===== src/rtl/mano_pkg.sv =====
// Shared constants for the Mano basic computer datapath: opcode indices,
// register-reference bit positions and the sequence-counter steps that execute them.
package mano_pkg;

  localparam int unsigned OP_AND = 0;
  localparam int unsigned OP_ADD = 1;
  localparam int unsigned OP_LDA = 2;
  localparam int unsigned OP_STA = 3;
  localparam int unsigned OP_BUN = 4;
  localparam int unsigned OP_BSA = 5;
  localparam int unsigned OP_ISZ = 6;
  localparam int unsigned OP_REG = 7;

  localparam int unsigned RR_CLA = 11;
  localparam int unsigned RR_CLE = 10;
  localparam int unsigned RR_CMA = 9;
  localparam int unsigned RR_CME = 8;
  localparam int unsigned RR_CIR = 7;
  localparam int unsigned RR_CIL = 6;
  localparam int unsigned RR_INC = 5;
  localparam int unsigned RR_SPA = 4;
  localparam int unsigned RR_SNA = 3;
  localparam int unsigned RR_SZA = 2;
  localparam int unsigned RR_SZE = 1;
  localparam int unsigned RR_HLT = 0;

  localparam logic [2:0] T_EXEC_REG = 3'd3;
  localparam logic [2:0] T_EXEC_MEM = 3'd5;

endpackage


===== src/rtl/mano_decode.sv =====
// 3-to-8 one-hot decoder, shared by the register blocks for opcode (D) and
// sequence-counter (T) decoding.
module mano_decode (
  input  logic [2:0] i_sel,
  output logic [7:0] o_onehot
);

  always_comb begin
    o_onehot = 8'b0000_0001 << i_sel;
  end

endmodule


===== src/rtl/reg_ac_alu.sv =====
// Accumulator, E flip-flop and ALU of the Mano basic computer. Executes
// AND/ADD/LDA at T5 and register-reference instructions at T3; drives SKIP and HALT.
module reg_ac_alu
  import mano_pkg::*;
#(
  parameter logic [15:0] AC_INIT = 16'h0000,
  parameter logic        E_INIT  = 1'b0
) (
  input  logic        CLK,
  input  logic        RST,
  input  logic [15:0] IN_IR,
  input  logic [15:0] IN_DR,
  input  logic [2:0]  t,
  output logic [15:0] Q_AC,
  output logic        Q_E,
  output logic        SKIP,
  output logic        HALT
);

  logic [15:0] r_ac;
  logic        r_e;
  logic        r_halt;

  logic [7:0]  w_d;
  logic [7:0]  w_t;
  logic [11:0] w_b;
  logic        w_r;
  logic        w_rr_legal;
  logic        w_exec_rr;
  logic        w_exec_mem;
  logic        w_skip_cond;
  logic [15:0] w_ac_nxt;
  logic        w_e_nxt;
  logic        w_halt_nxt;
  logic        w_unused;

  mano_decode u_dec_op (
    .i_sel    (IN_IR[14:12]),
    .o_onehot (w_d)
  );

  mano_decode u_dec_t (
    .i_sel    (t),
    .o_onehot (w_t)
  );

  // Opcodes and T steps owned by other register blocks are intentionally ignored here.
  assign w_unused = &{1'b0, w_d[6:3], w_t[7:6], w_t[4], w_t[2:0]};

  assign w_b        = IN_IR[11:0];
  assign w_r        = w_d[OP_REG] & ~IN_IR[15] & w_t[T_EXEC_REG];
  assign w_rr_legal = (w_b != 12'd0) && ((w_b & (w_b - 12'd1)) == 12'd0);
  assign w_exec_rr  = w_r & w_rr_legal & ~r_halt;
  assign w_exec_mem = w_t[T_EXEC_MEM] & ~r_halt;

  assign w_skip_cond = (w_b[RR_SPA] & ~r_ac[15])
                     | (w_b[RR_SNA] &  r_ac[15])
                     | (w_b[RR_SZA] & (r_ac == 16'd0))
                     | (w_b[RR_SZE] & ~r_e);

  assign SKIP = ~RST & w_exec_rr & w_skip_cond;

  // NOTE: every output of this block gets its hold value first, so a path that
  // assigns nothing keeps the register value instead of inferring a latch.
  always_comb begin
    w_ac_nxt   = r_ac;
    w_e_nxt    = r_e;
    w_halt_nxt = r_halt;
    if (w_exec_mem) begin
      if (w_d[OP_AND])      w_ac_nxt = r_ac & IN_DR;
      else if (w_d[OP_ADD]) {w_e_nxt, w_ac_nxt} = {1'b0, r_ac} + {1'b0, IN_DR};
      else if (w_d[OP_LDA]) w_ac_nxt = IN_DR;
    end else if (w_exec_rr) begin
      // Legality guarantees exactly one bit of w_b is set here.
      case (1'b1)
        w_b[RR_CLA]: w_ac_nxt = 16'd0;
        w_b[RR_CLE]: w_e_nxt  = 1'b0;
        w_b[RR_CMA]: w_ac_nxt = ~r_ac;
        w_b[RR_CME]: w_e_nxt  = ~r_e;
        w_b[RR_CIR]: begin
          w_ac_nxt = {r_e, r_ac[15:1]};
          w_e_nxt  = r_ac[0];
        end
        w_b[RR_CIL]: begin
          w_ac_nxt = {r_ac[14:0], r_e};
          w_e_nxt  = r_ac[15];
        end
        w_b[RR_INC]: w_ac_nxt = r_ac + 16'd1;
        w_b[RR_HLT]: w_halt_nxt = 1'b1;
        default: ;
      endcase
    end
  end

  // NOTE: state registers use non-blocking assignments so every flop samples
  // pre-edge values regardless of statement order.
  always_ff @(posedge CLK) begin
    if (RST) begin
      r_ac   <= AC_INIT;
      r_e    <= E_INIT;
      r_halt <= 1'b0;
    end else begin
      r_ac   <= w_ac_nxt;
      r_e    <= w_e_nxt;
      r_halt <= w_halt_nxt;
    end
  end

  assign Q_AC = r_ac;
  assign Q_E  = r_e;
  assign HALT = r_halt;

endmodule

===== config.mk =====
export PLATFORM = asap7
export DESIGN_NAME = reg_ac_alu
export DESIGN_NICKNAME = d
export VERILOG_FILES = /design/src/rtl/mano_pkg.sv /design/src/rtl/mano_decode.sv /design/src/rtl/reg_ac_alu.sv
export SDC_FILE = /design/constraint.sdc
export NUM_CORES = 1
export LEC_CHECK = 0
export BUFFER_PORTS_ARGS = -buffer_cell BUFx2_ASAP7_75t_R
export CAP_MARGIN = 10
export CORE_MARGIN = 1
export CORE_UTILIZATION = 44
export CORNER = TC
export CTS_CLUSTER_DIAMETER = 25
export DETAILED_ROUTE_END_ITERATION = 10
export HOLD_SLACK_MARGIN = 2.0
export SLEW_MARGIN = 0
export SYNTH_ARGS = -nofsm -noshare
export SYNTH_HDL_FRONTEND = slang
export SYNTH_SLANG_ARGS = --single-unit

===== constraint.sdc =====
# times in ps, capacitances in fF
create_clock -name CLK -period 1100 [get_ports CLK]
set_clock_uncertainty 15 [all_clocks]
set_input_delay 165 -clock CLK [delete_from_list [all_inputs] [get_ports CLK]]
set_output_delay 165 -clock CLK [all_outputs]
set_load 2 [all_outputs]

==> results of run 1 <==
==> where the power goes <==
group	total, mW	switching [mW]	internal, mW
Combinational	0.0419	0.0225	0.0193
Clock	0.0110	0.00599	0.00498
Sequential	0.0235	0.00301	0.0205
Total	0.0763	0.0315	0.0448
==> logic make-up (layout without fill, tap and decap cells) <==
| logic type | count (synthesis) | count (layout) |
|---|---|---|
| DFF | 18 | 18 |
| buffers and inverters | 105 | 114 |
| xor gates and xnor gates | 12 | 12 |
| adders and majority gates | 11 | 11 |
| and+or+nand+nor | 215 | 215 |
| AOI/OAI and AO/OA | 203 | 203 |
==> layout make-up <==
| cell class | count | area (um^2) |
|---|---|---|
| well taps | 84 | 2.45 |
| inverters | 55 | 2.51 |
| clock buffers | 3 | 0.306 |
| multi-input cells | 441 | 47.5 |
| repair buffers | 56 | 4.10 |
| flip-flops and latches | 18 | 5.25 |
| fillers | 727 | 68.9 |
==> worst max-delay path: cells and delay by family <==
kind / cells / cell delay [ps]
simple gates: 2 / 35
compound gates: 3 / 113
buf+inv: 3 / 139
==> layer usage <==
layer	wire length, um	GRT usage (%)	up-vias
M4	151	1.75	34
M3	772	21.3	343
M6	0	0	0
M1	-	-	2109
M2	581	23.1	2995
M7	0	0	-
M5	39	2.10	0
==> final timing paths <==
kind | startpoint | to | slack [ps] | depth (start not counted)
hold reg to reg | HALT$_SDFFE_PP0P_ | HALT$_SDFFE_PP0P_ | 50 | 1
setup / recovery | IN_IR[6] | SKIP | 463 | 8
setup reg to reg | HALT$_SDFFE_PP0P_ | Q_AC[15]$_SDFFE_PP0P_ | 549 | 7
hold / removal | HALT$_SDFFE_PP0P_ | HALT$_SDFFE_PP0P_ | 50 | 1
==> state kept, by name, summed over array words and instances (netlist names) <==
name	count
Q_E	1
HALT	1
Q_AC	16
==> through the flow <==
stage,setup slack (ps),hold WS [ps],utilization (%),total power [mW]
2_1_floorplan,533,44.6,-,0.0593
3_3_place_gp,444,48.6,47.2,0.0655
3_5_place_dp,435,48.7,47.2,0.0658
4_1_cts,469,49.6,47.4,0.0761
5_1_grt,455,52.6,47.4,0.0791
6_report,463,49.7,47.4,0.0763
==> cell usage after synthesis (9+ instances only) <==
cell / instances
AO21x1: 59
NAND2x1: 58
INVx1: 49
BUFx2: 39
OR3x1: 37
OA211x2: 32
AND3x1: 28
OA21x2: 23
AND2x2: 22
AND4x1: 19
DFFHQNx1: 18
OAI21x1: 15
AO221x1: 14
AOI21x1: 13
NOR2x1: 13
OR4x1: 12
AO22x1: 10
MAJx2: 10
XNOR2x2: 10
AO32x1: 9
==> summary.txt, run 1 <==
Placeable core area: 131 um^2
Synth Flop Type: DFFHQNx1
Worst slew pin tran: 231 ps
Placed cells: 654
Worst Path Required: 920 ps
Design area: 62.1 um^2
Clock root buffer: BUFx4
Final cycle utilization of the critical path: 57.9%
Skew-Pair Late Insertion Delay: 51 ps
Max frequency: 1570 MHz
Leak Pwr: 51.6 nW
Ys async rst share: 0%
Antenna cell count: 0
Max Slew Vio Count: 0
Worst Setup Start Kind: input pin
DRC Markers: 0
Die Ht: 13.6 um
Crit Path Category: input pin to primary output
Setup crit end kind: primary output
Setup violations, final: 0
CTS buffer count: 3
Total gr overflow: 0
Initial DRC count: 111
I/O Buffers: 55
Pre-antenna DRT Iters: 4
Adder-cell share of the synthesized area: 2.56%
Pwr per Cell Area: 1230 nW/um^2
Reg clk slew, reported paths: 21 ps
Seq/Total Area, Yosys: 8.85%
Die area: 185 um^2
Chip Width: 13.6 um
Yosys top cell area share: 8.85%
Min Tclk post-route: 637 ps
Combinational family with the most area after synthesis: compound AO/OA/AOI/OAI gates
Post-Syn Area per Cell: 0.105 um^2
Max-Cap Viols: 0
Post-synth top area cell: DFFHQNx1
Register bit total from synthesis: 18
Nets: 613
First-pass GRT wire length: 2400 um
IO Pins: 56
Crit-path slowest cell: INVx1
Share of cells above drive strength 1: 32.6%
Total vias in the final route: 5481
RSZ-0062 raised after global routing: false
Synth area leaders: DFFHQNx1, AO21x1, NAND2x1
Placer congestion estimate: 0.562
Placed wire-length estimate: 1140 um
Gates resized, CTS repair: 0
Critical path's largest stage delay: 67 ps
Compound-Gate Fraction of Synth Area: 40.7%
Synth unique cells: 43
Cell chain of the critical path: BUFx2 -> INVx1 -> OA211x2 -> AO21x1 -> OA21x2 -> NOR2x1 -> AND3x1 -> BUFx2
Crit path arrival time: 457 ps
Simple-gate share of the synthesized area: 33.6%
Worst min-delay path class: register to register
Number of global-route vias before repair: 4926
Normalized max-slew margin: 27.8%
Syn Nets: 602
YS warnings: 1
Tot GR Track Use: 10.0%
Leading cell type in the layout, fill and taps excluded: AO21x1
Maximum vdd drop: 0.390 mV
Initial Util: 45.2%
Clock tree buffer depth: 2
Avg WL per Cell: 2.35 um
Antenna violation net count after detailed routing: 0
CTS H-tree depth: 1
Final Hold Fails: 0
Setup tns final: 0 ps
Via density: 8.34
Worst-path fanout max: 24
Largest net degree at the start of global routing: 37
Setup bufs post-CTS: 0
Area Overhead vs Synth: 4.79%
Most used cell, CP: BUFx2
Xor/xnor share of the synthesized area: 3.27%
Post-route insts no fill: 657
Hold Buf Count CTS: 0
TritonCTS Sinks: 18
CTS tree: done
Status: finished clean
Synthesized cell area: 59.3 um^2
Placed Area: 61.8 um^2
Most frequent cells in the layout: AO21x1, NAND2x1, BUFx2, INVx1, OR3x1
Row cnt: 42
Gate Count Post-Synth: 564
Final wirelength: 1540 um
Power figures use the tool's default switching activity.
==> inputs of run 2 (changes only) <==
Settings changed: PLACE_DENSITY set to 0.67.
Clock period 1100 ps to 540 ps, I/O delays scaled along.
==> run 2 against run 1 <==
- combinational power is 110% higher
- sequential power up 97%
- via count is 2.3% higher
- global-route usage rose by 0.14 points
- register-to-register slack got worse by 440 ps
- clock power rose to 2.6 times the previous value
- cell area grew 1.7%
- clock-buffer cell count rose by 1
- cell count up 1.7%
- worst hold slack lost 8.0 ps
- critical endpoint unchanged
==> summary.txt, run 2 (synthesis results as in run 1) <==
Cell chain of the critical path: AND4x1 -> AND5x1 -> AND3x1 -> OR3x1 -> OA21x2 -> AO21x1 -> AND3x1 -> BUFx2
CTS tree: done
Initial DRC count: 154 (+39%)
Hold Buf Count CTS: 0 (unchanged)
Power Internal: 0.0955 mW (+110%)
Share of cells above drive strength 1: 33.9% (+1.3 points)
CP top delay family: simple AND/OR/NAND/NOR gates
M3 WL post-DR: 741 um (-4.0%)
Worst min-delay path class: input pin to register
HP Start: RST
Worst-path fanout max: 13 (-46%)
Clock Power Share: 17.7% (+3.3 points)
Number of global-route vias before repair: 4993 (+1.4%)
CTS buffer count: 3 (unchanged)
Min Tclk post-route: 469 ps
Crit path arrival time: 373 ps (-83 ps)
Most used cell, CP: AND3x1
Largest net degree at the start of global routing: 34 (-8.1%)
IO Pins: 56 (unchanged)
Placer congestion estimate: 0.570 (+1.5%)
Via density: 8.39 (+0.61%)
Critical path origin: Q_AC[5]$_SDFFE_PP0P_
Chip Width: 13.6 um (unchanged)
I/O Buffers: 55 (unchanged)
Total vias in the final route: 5607 (+2.3%)
Crit Path Category: register to primary output
Critical path's largest stage delay: 97 ps (+30 ps)
DRC Markers: 0 (unchanged)
Antenna cell count: 0 (unchanged)
DRT M2 WL: 606 um (+4.3%)
Normalized max-slew margin: 51.0% (+23 points)
Crit-path slowest cell: DFFHQNx1
Fin util: 48.2% (+0.80 points)
RSZ-0062 raised after global routing: false
Internal reg-to-reg setup slack: 108 ps (-440 ps)
Worst slew pin tran: 157 ps (-74.0 ps)
Setup tns final: 0 ps (unchanged)
Max FFs per register: 16 (unchanged)
Leak Pwr: 53.3 nW (+3.4%)
Buf/Inv on CP: 1 (-2)
Final wirelength: 1560 um (+0.78%)
Design area: 63.2 um^2 (+1.7%)
Max-Cap Viols: 0 (unchanged)
Final total power: 0.163 mW (+110%)
Tot GR Track Use: 10.2% (+0.14 points)
Reg clk slew, reported paths: 25 ps (+4 ps)
Most frequent cells in the layout: AO21x1, NAND2x1, BUFx2, INVx1, OR3x1
Clock tree buffer depth: 2 (unchanged)
Combinational share of power: 53.9% (-0.9 points)
Clock root buffer: BUFx4
Nets: 623 (+1.6%)
M4 WL post-DR: 177 um (+17%)
CTS H-tree depth: 1 (unchanged)
Area Overhead vs Synth: 6.56%
Antenna violation net count after detailed routing: 0 (unchanged)
Worst Setup Start Kind: register
Worst Path Required: 444 ps (-476 ps)
Setup crit end kind: primary output
Pre-antenna DRT Iters: 4 (unchanged)
Pwr per Cell Area: 2580 nW/um^2 (+110%)
Reg2reg start: Q_AC[2]$_SDFFE_PP0P_
Max layer used: M5
Placeable core area: 131 um^2 (unchanged)
Total gr overflow: 0 (unchanged)
Final Hold Fails: 0 (unchanged)
TritonCTS Sinks: 18 (unchanged)
Leading cell type in the layout, fill and taps excluded: AO21x1
Initial Util: 45.2% (unchanged)
Avg WL per Cell: 2.33 um (-0.88%)
Final cycle utilization of the critical path: 86.9%
First-pass GRT wire length: 2450 um (+2.2%)
Row cnt: 42 (unchanged)
Setup violations, final: 0 (unchanged)
Die area: 185 um^2 (unchanged)
Sw frac: 41.5% (+0.21 points)
Maximum vdd drop: 0.810 mV (+110%)
P_sw: 0.0678 mW (+120%)
Gates resized, CTS repair: 0 (unchanged)
Max Slew Vio Count: 0 (unchanged)
Placed wire-length estimate: 1140 um (-0.11%)
Die Ht: 13.6 um (unchanged)
Skew-Pair Late Insertion Delay: 54 ps (+3 ps)
Max frequency: 2130 MHz
Sequential share of power: 28.4% (-2.4 points)
Placed Area: 62.8 um^2 (+1.5%)
Setup bufs post-CTS: 0 (unchanged)
Status: finished clean
run 2: routing by layer:
layer	track usage [%]	up-vias
M7	0	-
M3	20.3	377
M4	2.12	33
M6	0	0
M1	-	2130
M5	1.37	0
M2	25.2	3067
run 2: worst paths after layout:
path	cells past startpoint	endpoint
setup / recovery	8	SKIP
hold / removal	2	HALT$_SDFFE_PP0P_
setup reg to reg	8	Q_AC[15]$_SDFFE_PP0P_
hold reg to reg	1	HALT$_SDFFE_PP0P_
run 2: metrics by stage:
step / hold WS (ps) / cells / worst slack, ps
after CTS: 42.9 / 668 / 73.2
final: 41.6 / 668 / 70.7
after global placement: 48.1 / 664 / 99.0
after detailed placement: 47.5 / 664 / 96.8
after floorplan: 44.6 / 564 / 116
after global routing: 43.9 / 668 / 60.9
run 2: worst reg2reg max path, delay by kind of cell, from the launching register on:
family | cells | stage delay, ps
AO/OA/AOI/OAI | 2 | 47
flip-flops | 1 | 93
AND/OR/NAND/NOR | 6 | 276
run 2: cell type report:
class / count / area [um^2]
multi-input cells: 441 / 47.5
inverters: 55 / 2.51
well taps: 84 / 2.45
flip-flops and latches: 18 / 5.25
clock buffers: 4 / 0.423
fillers: 751 / 67.9
repair buffers: 66 / 5.03
run 2: power by group through the flow:
stage | Combinational, mW | Clock, mW | Sequential, mW
floorplan | 0.0764 | 0 | 0.0444
global route | 0.0920 | 0.0301 | 0.0466
global placement | 0.0865 | 0 | 0.0480
detailed placement | 0.0873 | 0 | 0.0480
CTS | 0.0876 | 0.0289 | 0.0463
finish | 0.0881 | 0.0289 | 0.0464
